File: config.mk
export PLATFORM = ihp-sg13g2
export DESIGN_NAME = fft_bf_sequencer
export DESIGN_NICKNAME = d
export VERILOG_FILES = /design/src/rtl/fft_bf_sequencer.sv
export SDC_FILE = /design/constraint.sdc
export NUM_CORES = 1
export LEC_CHECK = 0
export ABC_AREA = 0
export BUFFER_PORTS_ARGS = -buffer_cell sg13g2_buf_1
export CAP_MARGIN = 20
export CELL_PAD_IN_SITES_DETAIL_PLACEMENT = 0
export CELL_PAD_IN_SITES_GLOBAL_PLACEMENT = 1
export CORE_ASPECT_RATIO = 0.8
export CORE_MARGIN = 24
export CORE_UTILIZATION = 48
export DETAILED_ROUTE_END_ITERATION = 7
export GPL_TIMING_DRIVEN = 0
export PLACE_DENSITY_LB_ADDON = 0.1
export SLEW_MARGIN = 10
export SYNTH_ARGS = -nofsm -noshare
export SYNTH_HDL_FRONTEND = slang
export SYNTH_SLANG_ARGS = --single-unit
File: constraint.sdc
create_clock -name clk -period 2.1 [get_ports clk]
set_clock_uncertainty 0.15 [all_clocks]
set_input_delay 0 -clock clk [delete_from_list [all_inputs] [get_ports clk]]
set_output_delay 0 -clock clk [all_outputs]
set_load 0.02 [all_outputs]
File: src/rtl/fft_bf_sequencer.sv
// Radix-2 FFT butterfly sequencer: fetch two operands, hand them to the butterfly unit,
// write results to the ping-pong bank, step the address generator. Optional FFT_SEQ_SCALE_EN halves results.
module fft_bf_sequencer #(
  parameter int MAX_N      = 32,
  parameter int ADDR_WIDTH = $clog2(MAX_N),
  parameter int DATA_W     = 32
) (
  input  logic                  clk,
  input  logic                  reset,
  input  logic                  start,
  input  logic [ADDR_WIDTH-1:0] idx_a,
  input  logic [ADDR_WIDTH-1:0] idx_b,
  input  logic                  done_stage,
  input  logic                  done_fft,
  output logic                  next_step,
  output logic                  rd_en,
  output logic [ADDR_WIDTH-1:0] rd_addr,
  output logic                  rd_bank,
  input  logic [DATA_W-1:0]     rd_data,
  output logic                  wr_en,
  output logic [ADDR_WIDTH-1:0] wr_addr,
  output logic                  wr_bank,
  output logic [DATA_W-1:0]     wr_data,
  output logic                  bf_valid,
  output logic [DATA_W-1:0]     bf_a,
  output logic [DATA_W-1:0]     bf_b,
  input  logic                  bf_done,
  input  logic [DATA_W-1:0]     bf_ra,
  input  logic [DATA_W-1:0]     bf_rb,
  output logic                  busy,
  output logic                  done,
  output logic                  result_bank
);

  typedef enum logic [3:0] {
    S_IDLE, S_RD_A, S_RD_B, S_CAP_B, S_BF, S_WR_A, S_WR_B, S_STEP, S_SYNC, S_DONE
  } state_t;

  state_t                  state;
  logic                    bank_sel;
  logic                    bank_nx;
  logic [ADDR_WIDTH-1:0]   lat_a, lat_b;
  logic [DATA_W-1:0]       op_a, res_b;

  assign bank_nx = bank_sel ^ done_stage;

  function automatic logic [DATA_W-1:0] scale(input logic [DATA_W-1:0] x);
`ifdef FFT_SEQ_SCALE_EN
    logic signed [DATA_W/2-1:0] re, im;
    re = x[DATA_W-1:DATA_W/2];
    im = x[DATA_W/2-1:0];
    return {re >>> 1, im >>> 1};
`else
    return x;
`endif
  endfunction

  // Outputs are registered: each transition loads the values the next state presents.
  always_ff @(posedge clk or negedge reset) begin
    if (!reset) begin
      state       <= S_IDLE;
      bank_sel    <= 1'b0;
      lat_a       <= '0;
      lat_b       <= '0;
      op_a        <= '0;
      res_b       <= '0;
      next_step   <= 1'b0;
      rd_en       <= 1'b0;
      rd_addr     <= '0;
      rd_bank     <= 1'b0;
      wr_en       <= 1'b0;
      wr_addr     <= '0;
      wr_bank     <= 1'b0;
      wr_data     <= '0;
      bf_valid    <= 1'b0;
      bf_a        <= '0;
      bf_b        <= '0;
      busy        <= 1'b0;
      done        <= 1'b0;
      result_bank <= 1'b0;
    end else begin
      case (state)
        S_IDLE: if (start) begin
          lat_a   <= idx_a;
          lat_b   <= idx_b;
          rd_en   <= 1'b1;
          rd_addr <= idx_a;
          rd_bank <= bank_sel;
          wr_bank <= ~bank_sel;
          busy    <= 1'b1;
          state   <= S_RD_A;
        end
        S_RD_A: begin
          rd_addr <= lat_b;
          state   <= S_RD_B;
        end
        S_RD_B: begin
          op_a  <= rd_data;
          rd_en <= 1'b0;
          state <= S_CAP_B;
        end
        S_CAP_B: begin
          bf_a     <= op_a;
          bf_b     <= rd_data;
          bf_valid <= 1'b1;
          state    <= S_BF;
        end
        // The butterfly unit may stall indefinitely; no watchdog here.
        S_BF: if (bf_done) begin
          bf_valid <= 1'b0;
          res_b    <= bf_rb;
          wr_en    <= 1'b1;
          wr_addr  <= lat_a;
          wr_data  <= scale(bf_ra);
          state    <= S_WR_A;
        end
        S_WR_A: begin
          wr_addr <= lat_b;
          wr_data <= scale(res_b);
          state   <= S_WR_B;
        end
        S_WR_B: begin
          wr_en     <= 1'b0;
          next_step <= 1'b1;
          state     <= S_STEP;
        end
        S_STEP: begin
          next_step <= 1'b0;
          state     <= S_SYNC;
        end
        // Generator outputs have settled one cycle after next_step.
        S_SYNC: begin
          bank_sel <= bank_nx;
          if (done_fft) begin
            busy        <= 1'b0;
            done        <= 1'b1;
            result_bank <= bank_nx;
            state       <= S_DONE;
          end else begin
            lat_a   <= idx_a;
            lat_b   <= idx_b;
            rd_en   <= 1'b1;
            rd_addr <= idx_a;
            rd_bank <= bank_nx;
            wr_bank <= ~bank_nx;
            state   <= S_RD_A;
          end
        end
        S_DONE: state <= S_DONE;
        default: state <= S_IDLE;
      endcase
    end
  end

endmodule
==> results of run 1 <==
## cells in the mapped netlist, types with 2 or more instances
library cell / count / area, sq um
mux2_1: 224 / 4064
dfrbpq_1: 194 / 9504
nor2_1: 12 / 87.09
buf_4: 11 / 159.7
buf_8: 9 / 212.3
nand2b_1: 8 / 72.58
o21ai_1: 8 / 72.58
buf_2: 7 / 63.50
nand2_1: 5 / 36.29
a21oi_1: 3 / 27.22
buf_16: 3 / 136.1
nor3_1: 3 / 27.22
xor2_1: 3 / 43.55
inv_1: 2 / 10.89
nand3_1: 2 / 18.14
nand3b_1: 2 / 25.40
nor2b_1: 2 / 18.14
nor3_2: 2 / 32.66
## registers in the layout, summed over array words and instances (netlist names), 4 cells and up
name and flops:
rd_addr 5, bf_a 32, bf_b 32, res_b 32
lat_b 5, op_a 32, state 4, lat_a 5
wr_data 32, wr_addr 5
## kinds of logic after synthesis
kind of cell / after synthesis / synth area share [%]
buffers and inverters: 33 / 4.019
AND/OR/NAND/NOR: 40 / 2.461
flip-flops: 194 / 64.77
AO/OA/AOI/OAI: 12 / 0.7540
multiplexers: 224 / 27.70
XOR/XNOR: 3 / 0.2968
## worst paths after layout
path | start | to | slack [ns]
setup / recovery | state[3] | wr_data[30] | 0.19
hold / removal | bf_rb[10] | res_b[10] | 0.03
setup reg to reg | state[3] | wr_data[30] | 0.19
hold reg to reg | wr_bank | wr_bank | 0.14
max in group asynchronous | reset | res_b[12] | 1.08
min in group asynchronous | reset | op_a[9] | 0.08
## what timing repair did
action,in CTS,in global routing
setup buffers,0,0
gates resized for setup,0,0
hold endpoints to repair,152,0
hold buffers,116,0
## worst max-delay path, delay by kind of cell, from the launching register on
kind	cells	cell delay, ns
buffers and inverters	4	0.85
muxes	2	0.34
DFF	1	0.22
and+or+nand+nor	2	0.23
## report_power, final
group | switching (mW) | internal (mW)
Clock | 1.09 | 2.26
Sequential | 0.616 | 7.59
Combinational | 2.07 | 2.48
Total | 3.78 | 12.3
## area by class of cell
type,count,area [sq um],share of cell area (%)
Timing Repair Buffer,401,3963,19.67
Multi-Input combinational cell,279,4580,22.73
Buffer,31,578.8,2.872
Sequential cell,194,9504,47.16
Inverter,2,10.89,0.05402
Clock buffer,49,1504,7.464
Clock inverter,2,10.89,0.05402
## layer usage
layer / part of all wire, % / routed length (microns) / vias to the layer above / GRT usage [%]
Metal5: 0 / 0 / - / 0
Metal4: 0.86 / 280 / 0 / 0
Metal3: 43 / 13990 / 31 / 13.66
Metal2: 56 / 18170 / 2579 / 21.86
Metal1: - / - / 2868 / -
==> results.toml, run 1 <==
[cts]
cts_inserted_buffers = 49
clock_latency_ns = 0.37
cts_tree = "done"
cts_root_buffer = "buf_8"
cts_num_sinks = 194
htree_levels = 5
cts.clk_slew.worst_paths_ns = 0.03
clk_path_buf_depth = 3

[timing]
max_freq_mhz = 522.8
fin_setup_tns_ns = 0
post-route-min-period_ns = 1.913
period_share_pct = 91.08
hold_viol_final = 0
maxSlewHeadroom_pct = 81.95
rsz0062_at_grt = "no"
fin_ws_ns = 0.1872
drv_fanout = 1
tightest_slew_ns = 0.4527
maxSlewViolCount = 0
whs_ns = 0.02964
setup_violations = 0

[worst_hold_path]
holdPathStages = 3
hp-class = "in2reg"

[floorplan]
initial_core_util_pct = 49.67
die_y_microns = 204.4
tapCellCount = 0
dieArea_sq_um = 49760
die_w_microns = 243.5
io-pin-count = 227
core_area_sq_um = 29540
rows = 40

[worst_setup_path]
critPathMaxStageDelay_ns = 0.36
crit_path_cell_trace = "nand2b_2, or2_1, buf_8, buf_1, buf_16, buf_1, mux2_1, mux2_1"
critPathRequiredTime_ns = 2.20
end_kind = "flip-flop"
r2r_cells = 8
cp-start-kind = "flip-flop"
critical_path_class = "reg2reg"
cp_slowest_cell = "buf_1"
cp.arrival_ns = 2.01
cp_max_fo = 8

[final_layout]
drive_gt1_share_pct = 8.559
nets = 1070
final_common_cell = "buf_1"
final_util_pct = 68.22
num_antenna_cells = 0
fill_cells = 1252
stdcell_count = 958
design_area_sq_um = 20150
mostFrequentLayoutCells = "buf_1, mux2_1, dfrbpq_1"
area_growth_pct = 37.33

[logic_synthesis]
synth_flop_cell = "dfrbpq_1"
syn_area_per_cell_sq_um = 29.00
synthesis.area_sq_um = 14670
synth.distinct_cells = 24
ys_seq_area_share_pct = 64.77
synthCells = 506
syn_nets = 618
synth-seq-cells = 194
yosys_warnings = 1

[placement]
pre_cts_ws_ns = 0.1823
dpl_cell_area_sq_um = 16740
placedCellCount = 791
place_congestion = 0.5532
dp_hpwl_microns = 24440
numPortBuffers = 226

[outcome]
violations = "fanout limit"
status = "finished with violations"

[global_route]
overflow = 0
grt_pass1_vias = 6210
grt_pass1_wl_microns = 48640
antenna_found_initial = 0
track_usage_pct = 8.678
grt_max_degree = 17

[flow_run]
drv_cap = 0

[drt]
via_per_inst = 5.718
detailroute.via_count = 5478
firstDrtPassIters = 4
avgRoutedWirePerCell_microns = 33.86
wirelength_microns = 32440
drc_errors = 0
detail-route-antenna-nets = 0
drt_iter0_markers = 173

[pwr]
p_total_mw = 16.12
ir_drop_mv = 15.37
leakagePower_nw = 780.4
p_per_area_nw_per_um2 = 799.9
No activity file was read; power rests on OpenSTA's default activity.
==> run 2, diff against run 1 <==
Settings changed: CORE_UTILIZATION 48 to 40, PLACE_DENSITY from default to 0.84, PLACE_DENSITY_LB_ADDON 0.1 to default.
Clock period 2.1 ns to 1.7 ns, I/O delays scaled along.
==> run 2 against run 1 <==
Net effect: the flow still finishes with violations (fanout limit); global-route usage down 1.1 points; combinational power up 25%; power up 24%; design area up 0.46%; die area up 16%; via count down 0.58%; wire length up 2.4%; critical path depth up 2; hold slack better by 0.0016 ns; sequential power up 23%; critical endpoint is now wr_data[31].
==> results.toml, run 2 (synthesis gave the netlist of run 1 again) <==
[outcome]
status = "finished with violations"
violations = "fanout limit"

[global_route]
grt_max_degree = 17
grt_pass1_vias = 6149
overflow = 0
grt_pass1_wl_microns = 48660
antenna_found_initial = 0
track_usage_pct = 7.571

[timing]
period_share_pct = 95.91
hold_viol_final = 0
setup_violations = 0
drv_fanout = 1
fin_ws_ns = 0.06958
maxSlewViolCount = 0
post-route-min-period_ns = 1.630
maxSlewHeadroom_pct = 89.25
tightest_slew_ns = 0.2696
max_freq_mhz = 613.3

[floorplan]
core_area_sq_um = 35610
tapCellCount = 0
die_w_microns = 262.1
initial_core_util_pct = 41.21
die_y_microns = 219.3
rows = 44
dieArea_sq_um = 57490
io-pin-count = 227

[drt]
avgRoutedWirePerCell_microns = 34.62
detail-route-antenna-nets = 0
detailroute.via_count = 5446
wl_metal4_microns = 309
drc_errors = 0
wirelength_microns = 33230
firstDrtPassIters = 4
wl_metal3_microns = 15850
drt_iter0_markers = 169
wl_metal2_microns = 17080
via_per_inst = 5.673

[pwr]
leakagePower_nw = 1163
p_per_area_nw_per_um2 = 988.4
ir_drop_mv = 8.353
p_total_mw = 20.01

[cts]
cts.clk_slew.worst_paths_ns = 0.03
clock_latency_ns = 0.37
cts_tree = "done"
cts_num_sinks = 194
clk_path_buf_depth = 3
cts_inserted_buffers = 49
cts_root_buffer = "buf_8"
htree_levels = 5

[worst_setup_path]
end_kind = "flip-flop"
cp_max_fo = 8
cp_slowest_cell = "dfrbpq_1"
crit_path_cell_trace = "buf_8, buf_2, nand2b_2, or2_1, buf_8, buf_4, buf_16, buf_2, mux2_1, mux2_1"
cp-start-kind = "flip-flop"
critical_path_class = "reg2reg"
critPathRequiredTime_ns = 1.80
critPathMaxStageDelay_ns = 0.19
cp.arrival_ns = 1.73

[final_layout]
final_common_cell = "buf_1"
mostFrequentLayoutCells = "buf_1, mux2_1, dfrbpq_1"
fill_cells = 1696
drive_gt1_share_pct = 10.31
num_antenna_cells = 0
stdcell_count = 960
area_growth_pct = 37.96
nets = 1072

[placement]
place_congestion = 0.5890
pre_cts_ws_ns = -0.4010
dp_hpwl_microns = 24450
numPortBuffers = 226
placedCellCount = 790

[flow_run]
drv_cap = 0

[worst_hold_path]
hp-class = "in2reg"
==> run 2: worst max-delay path: cells and delay by family (launching register included) <==
family                 cells  cell delay, ns
muxes                      2            0.28
DFF                        1            0.19
buffers and inverters      6            0.66
and+or+nand+nor            2            0.22
==> run 2: report_power, final <==
group	internal [mW]	total, mW	switching (mW)
registers	9.38	10.1	0.761
logic	3.10	5.68	2.58
clock network	2.80	4.19	1.40
==> run 2: routing by layer <==
| metal | up-vias | global-route usage [%] | part of all wire (%) |
|---|---|---|---|
| Metal1 | 2869 | - | - |
| Metal2 | 2526 | 17.79 | 51 |
| Metal3 | 51 | 12.97 | 48 |
| Metal4 | 0 | 0 | 0.93 |
| Metal5 | - | 0 | 0 |
==> run 2: path summary, 6_finish.rpt <==
path | from | endpoint | slack [ns] | depth (start not counted)
max in group asynchronous | reset | lat_a[1] | 0.74 | 5
min reg2reg | done | done | 0.13 | 1
max | state[2] | wr_data[31] | 0.07 | 10
min in group asynchronous | reset | bf_a[17] | 0.06 | 3
max reg2reg | state[2] | wr_data[31] | 0.07 | 10
min | bf_rb[23] | res_b[23] | 0.03 | 3
==> run 2: through the flow <==
stage / util [%] / cell area (sq um) / hold WS (ns) / TNS [ns]
after CTS: 56.64 / 20170 / 0.002486 / 0
final: 56.85 / 20240 / 0.03128 / 0
after detailed placement: 47.00 / 16730 / 0.04118 / -17.85
after floorplan: - / 14670 / -0.05299 / 0
after global routing: 56.85 / 20240 / 0.01599 / -0.01371
after global placement: 45.82 / 16310 / 0.03949 / -618.33
==> run 2: layout make-up <==
cell class	count	area [sq um]	area share, %
Clock inverter	2	10.89	0.05378
Inverter	2	10.89	0.05378
Sequential cell	194	9504	46.95
Multi-Input combinational cell	279	4587	22.66
Clock buffer	49	1504	7.430
Timing Repair Buffer	403	4048	20.00
Buffer	31	578.8	2.859
==> run 2: repair_timing <==
item,CTS,global route
resized for setup,17,6
setup buffers,0,2
endpoints found under the setup margin,71,41
pin swaps,0,0
endpoints found under the hold margin,152,2
hold buffers,115,2
==> run 3, diff against run 2 <==
Settings changed: CORE_MARGIN 24 to 20, PLACE_DENSITY 0.84 to 0.87, SETUP_SLACK_MARGIN from default to 0.15.
==> run 3 against run 2 <==
Net effect: the flow still finishes with violations (fanout limit); sequential cell count unchanged; via count grew 0.84%; non-clock buffer count is 3 lower; core utilization rose by 0.32 points; final cell count shrank 0.31%.
==> results.toml, run 3 (synthesis gave the netlist of run 1 again) <==
[global_route]
grt_pass1_wl_microns = 49930
overflow = 0
track_usage_pct = 8.275
grt_pass1_vias = 6249
antenna_found_initial = 0
grt_max_degree = 17

[placement]
place_congestion = 0.5898
placedCellCount = 791
numPortBuffers = 226
dp_hpwl_microns = 24080
pre_cts_ws_ns = -0.3561

[timing]
whs_ns = 0.01025
fin_ws_ns = 0.1974
setup_violations = 0
maxSlewHeadroom_pct = 89.41
maxSlewViolCount = 0
max_freq_mhz = 665.5
rsz0062_at_grt = "yes"
period_share_pct = 88.39
tightest_slew_ns = 0.2655
post-route-min-period_ns = 1.503
drv_fanout = 1
hold_viol_final = 0

[drt]
wirelength_microns = 33720
detailroute.via_count = 5492
avgRoutedWirePerCell_microns = 35.23
wl_metal2_microns = 17010
drt_iter0_markers = 204
drc_errors = 0
detail-route-antenna-nets = 0
wl_metal3_microns = 16350
firstDrtPassIters = 4
wl_metal4_microns = 355
via_per_inst = 5.739

[pwr]
swShare_pct = 23.70
p_switching_mw = 4.767
power_frac_comb_pct = 28.7
ir_drop_mv = 9.078
seq_power_share_pct = 50.5
power.share.clock_pct = 20.9
leakagePower_nw = 1160
intPower_mw = 15.34
p_per_area_nw_per_um2 = 990.3

[outcome]
violations = "fanout limit"
status = "finished with violations"

[worst_setup_path]
r2r_start = "state[2]"
cp_slowest_cell = "dlygate4sd3_1"
critical_path_class = "reg2reg"
end_kind = "flip-flop"
cp.arrival_ns = 1.61
r2r_end = "res_b[1]"
critPathRequiredTime_ns = 1.80
cp_max_fo = 6
cp-start-kind = "flip-flop"
rrSetupSlack_ns = 0.20
critPathMaxStageDelay_ns = 0.37
crit_path_cell_trace = "buf_8, nand3b_1, nor3_1, buf_2, mux2_1, dlygate4sd3_1"
r2r_cells = 6

[final_layout]
stdcell_count = 957
mostFrequentLayoutCells = "buf_1, mux2_1, dfrbpq_1"
drive_gt1_share_pct = 11.29
final_util_pct = 57.17
regArea_sq_um = 9504
final_common_cell = "buf_1"
area_growth_pct = 38.42
num_antenna_cells = 0
nets = 1069
multi_input_area_sq_um = 4587
fill_cells = 1665

[worst_hold_path]
hp-class = "in2async"

[floorplan]
rows = 44
tapCellCount = 0
core_area_sq_um = 35530
die_w_microns = 254.1
die_y_microns = 211.3
dieArea_sq_um = 53700
io-pin-count = 227
initial_core_util_pct = 41.30

[cts]
clock_latency_ns = 0.37
cts_root_buffer = "buf_8"
cts_num_sinks = 194
cts_tree = "done"
cts_inserted_buffers = 49
cts.clk_slew.worst_paths_ns = 0.03
htree_levels = 5
clk_path_buf_depth = 3

[flow_run]
drv_cap = 0
run 3: timing repair:
item                       in CTS  in global routing
gates cloned                    0                  0
setup buffers                   2                  1
hold endpoints to repair      152                  0
hold buffers                  112                  0
gates resized for setup        34                 15
pin swaps                       0                  1
setup endpoints to repair     108                 93
run 3: how the worst max path moves through the flow:
stage                        start          end  slack, ns  depth (start not counted)
after global placement       reset   wr_data[5]      -3.27                          1
final                     state[2]     res_b[1]       0.20                          6
after CTS                 state[2]  wr_data[30]       0.17                          9
after global routing      state[2]     res_b[1]       0.15                          6
after detailed placement  state[2]  wr_data[30]      -0.36                          9
after floorplan           state[2]   wr_addr[0]       0.57                          7
run 3: worst max-delay path: cells and delay by family (launching register included):
kind / cells / cell delay [ns]
buffers and inverters: 3 / 0.64
DFF: 1 / 0.19
and+or+nand+nor: 2 / 0.22
muxes: 1 / 0.19
run 3: area by class of cell:
cell class,count,area share (%)
clock buffer,49,7.406
sequential,194,46.79
inverter,2,0.05360
timing repair buffer,400,20.22
clock inverter,2,0.05360
multi-input combinational,279,22.58
buffer,31,2.894
run 3: per-layer routing:
| layer | GRT usage, % | vias to the layer above | part of all wire (%) |
|---|---|---|---|
| Metal1 | - | 2855 | - |
| Metal2 | 19.20 | 2605 | 50 |
| Metal3 | 14.26 | 32 | 48 |
| Metal4 | 0.1539 | 0 | 1.1 |
| Metal5 | 0 | - | 0 |
run 3: stage by stage:
stage | cell area (sq um) | total power, mW | setup TNS (ns)
2_1_floorplan | 14670 | 13.78 | 0
3_3_place_gp | 16310 | 15.43 | -619.42
3_5_place_dp | 16740 | 15.60 | -16.06
4_1_cts | 20230 | 20.10 | 0
5_1_grt | 20310 | 20.93 | 0
6_report | 20310 | 20.11 | 0
run 3: power by group through the flow:
stage / clock network [mW] / logic [mW] / registers [mW]
after floorplan: 0 / 3.02 / 10.8
after global placement: 0 / 5.19 / 10.2
after detailed placement: 0 / 5.43 / 10.2
after CTS: 4.23 / 5.72 / 10.1
after global routing: 4.42 / 6.17 / 10.3
final: 4.19 / 5.76 / 10.2
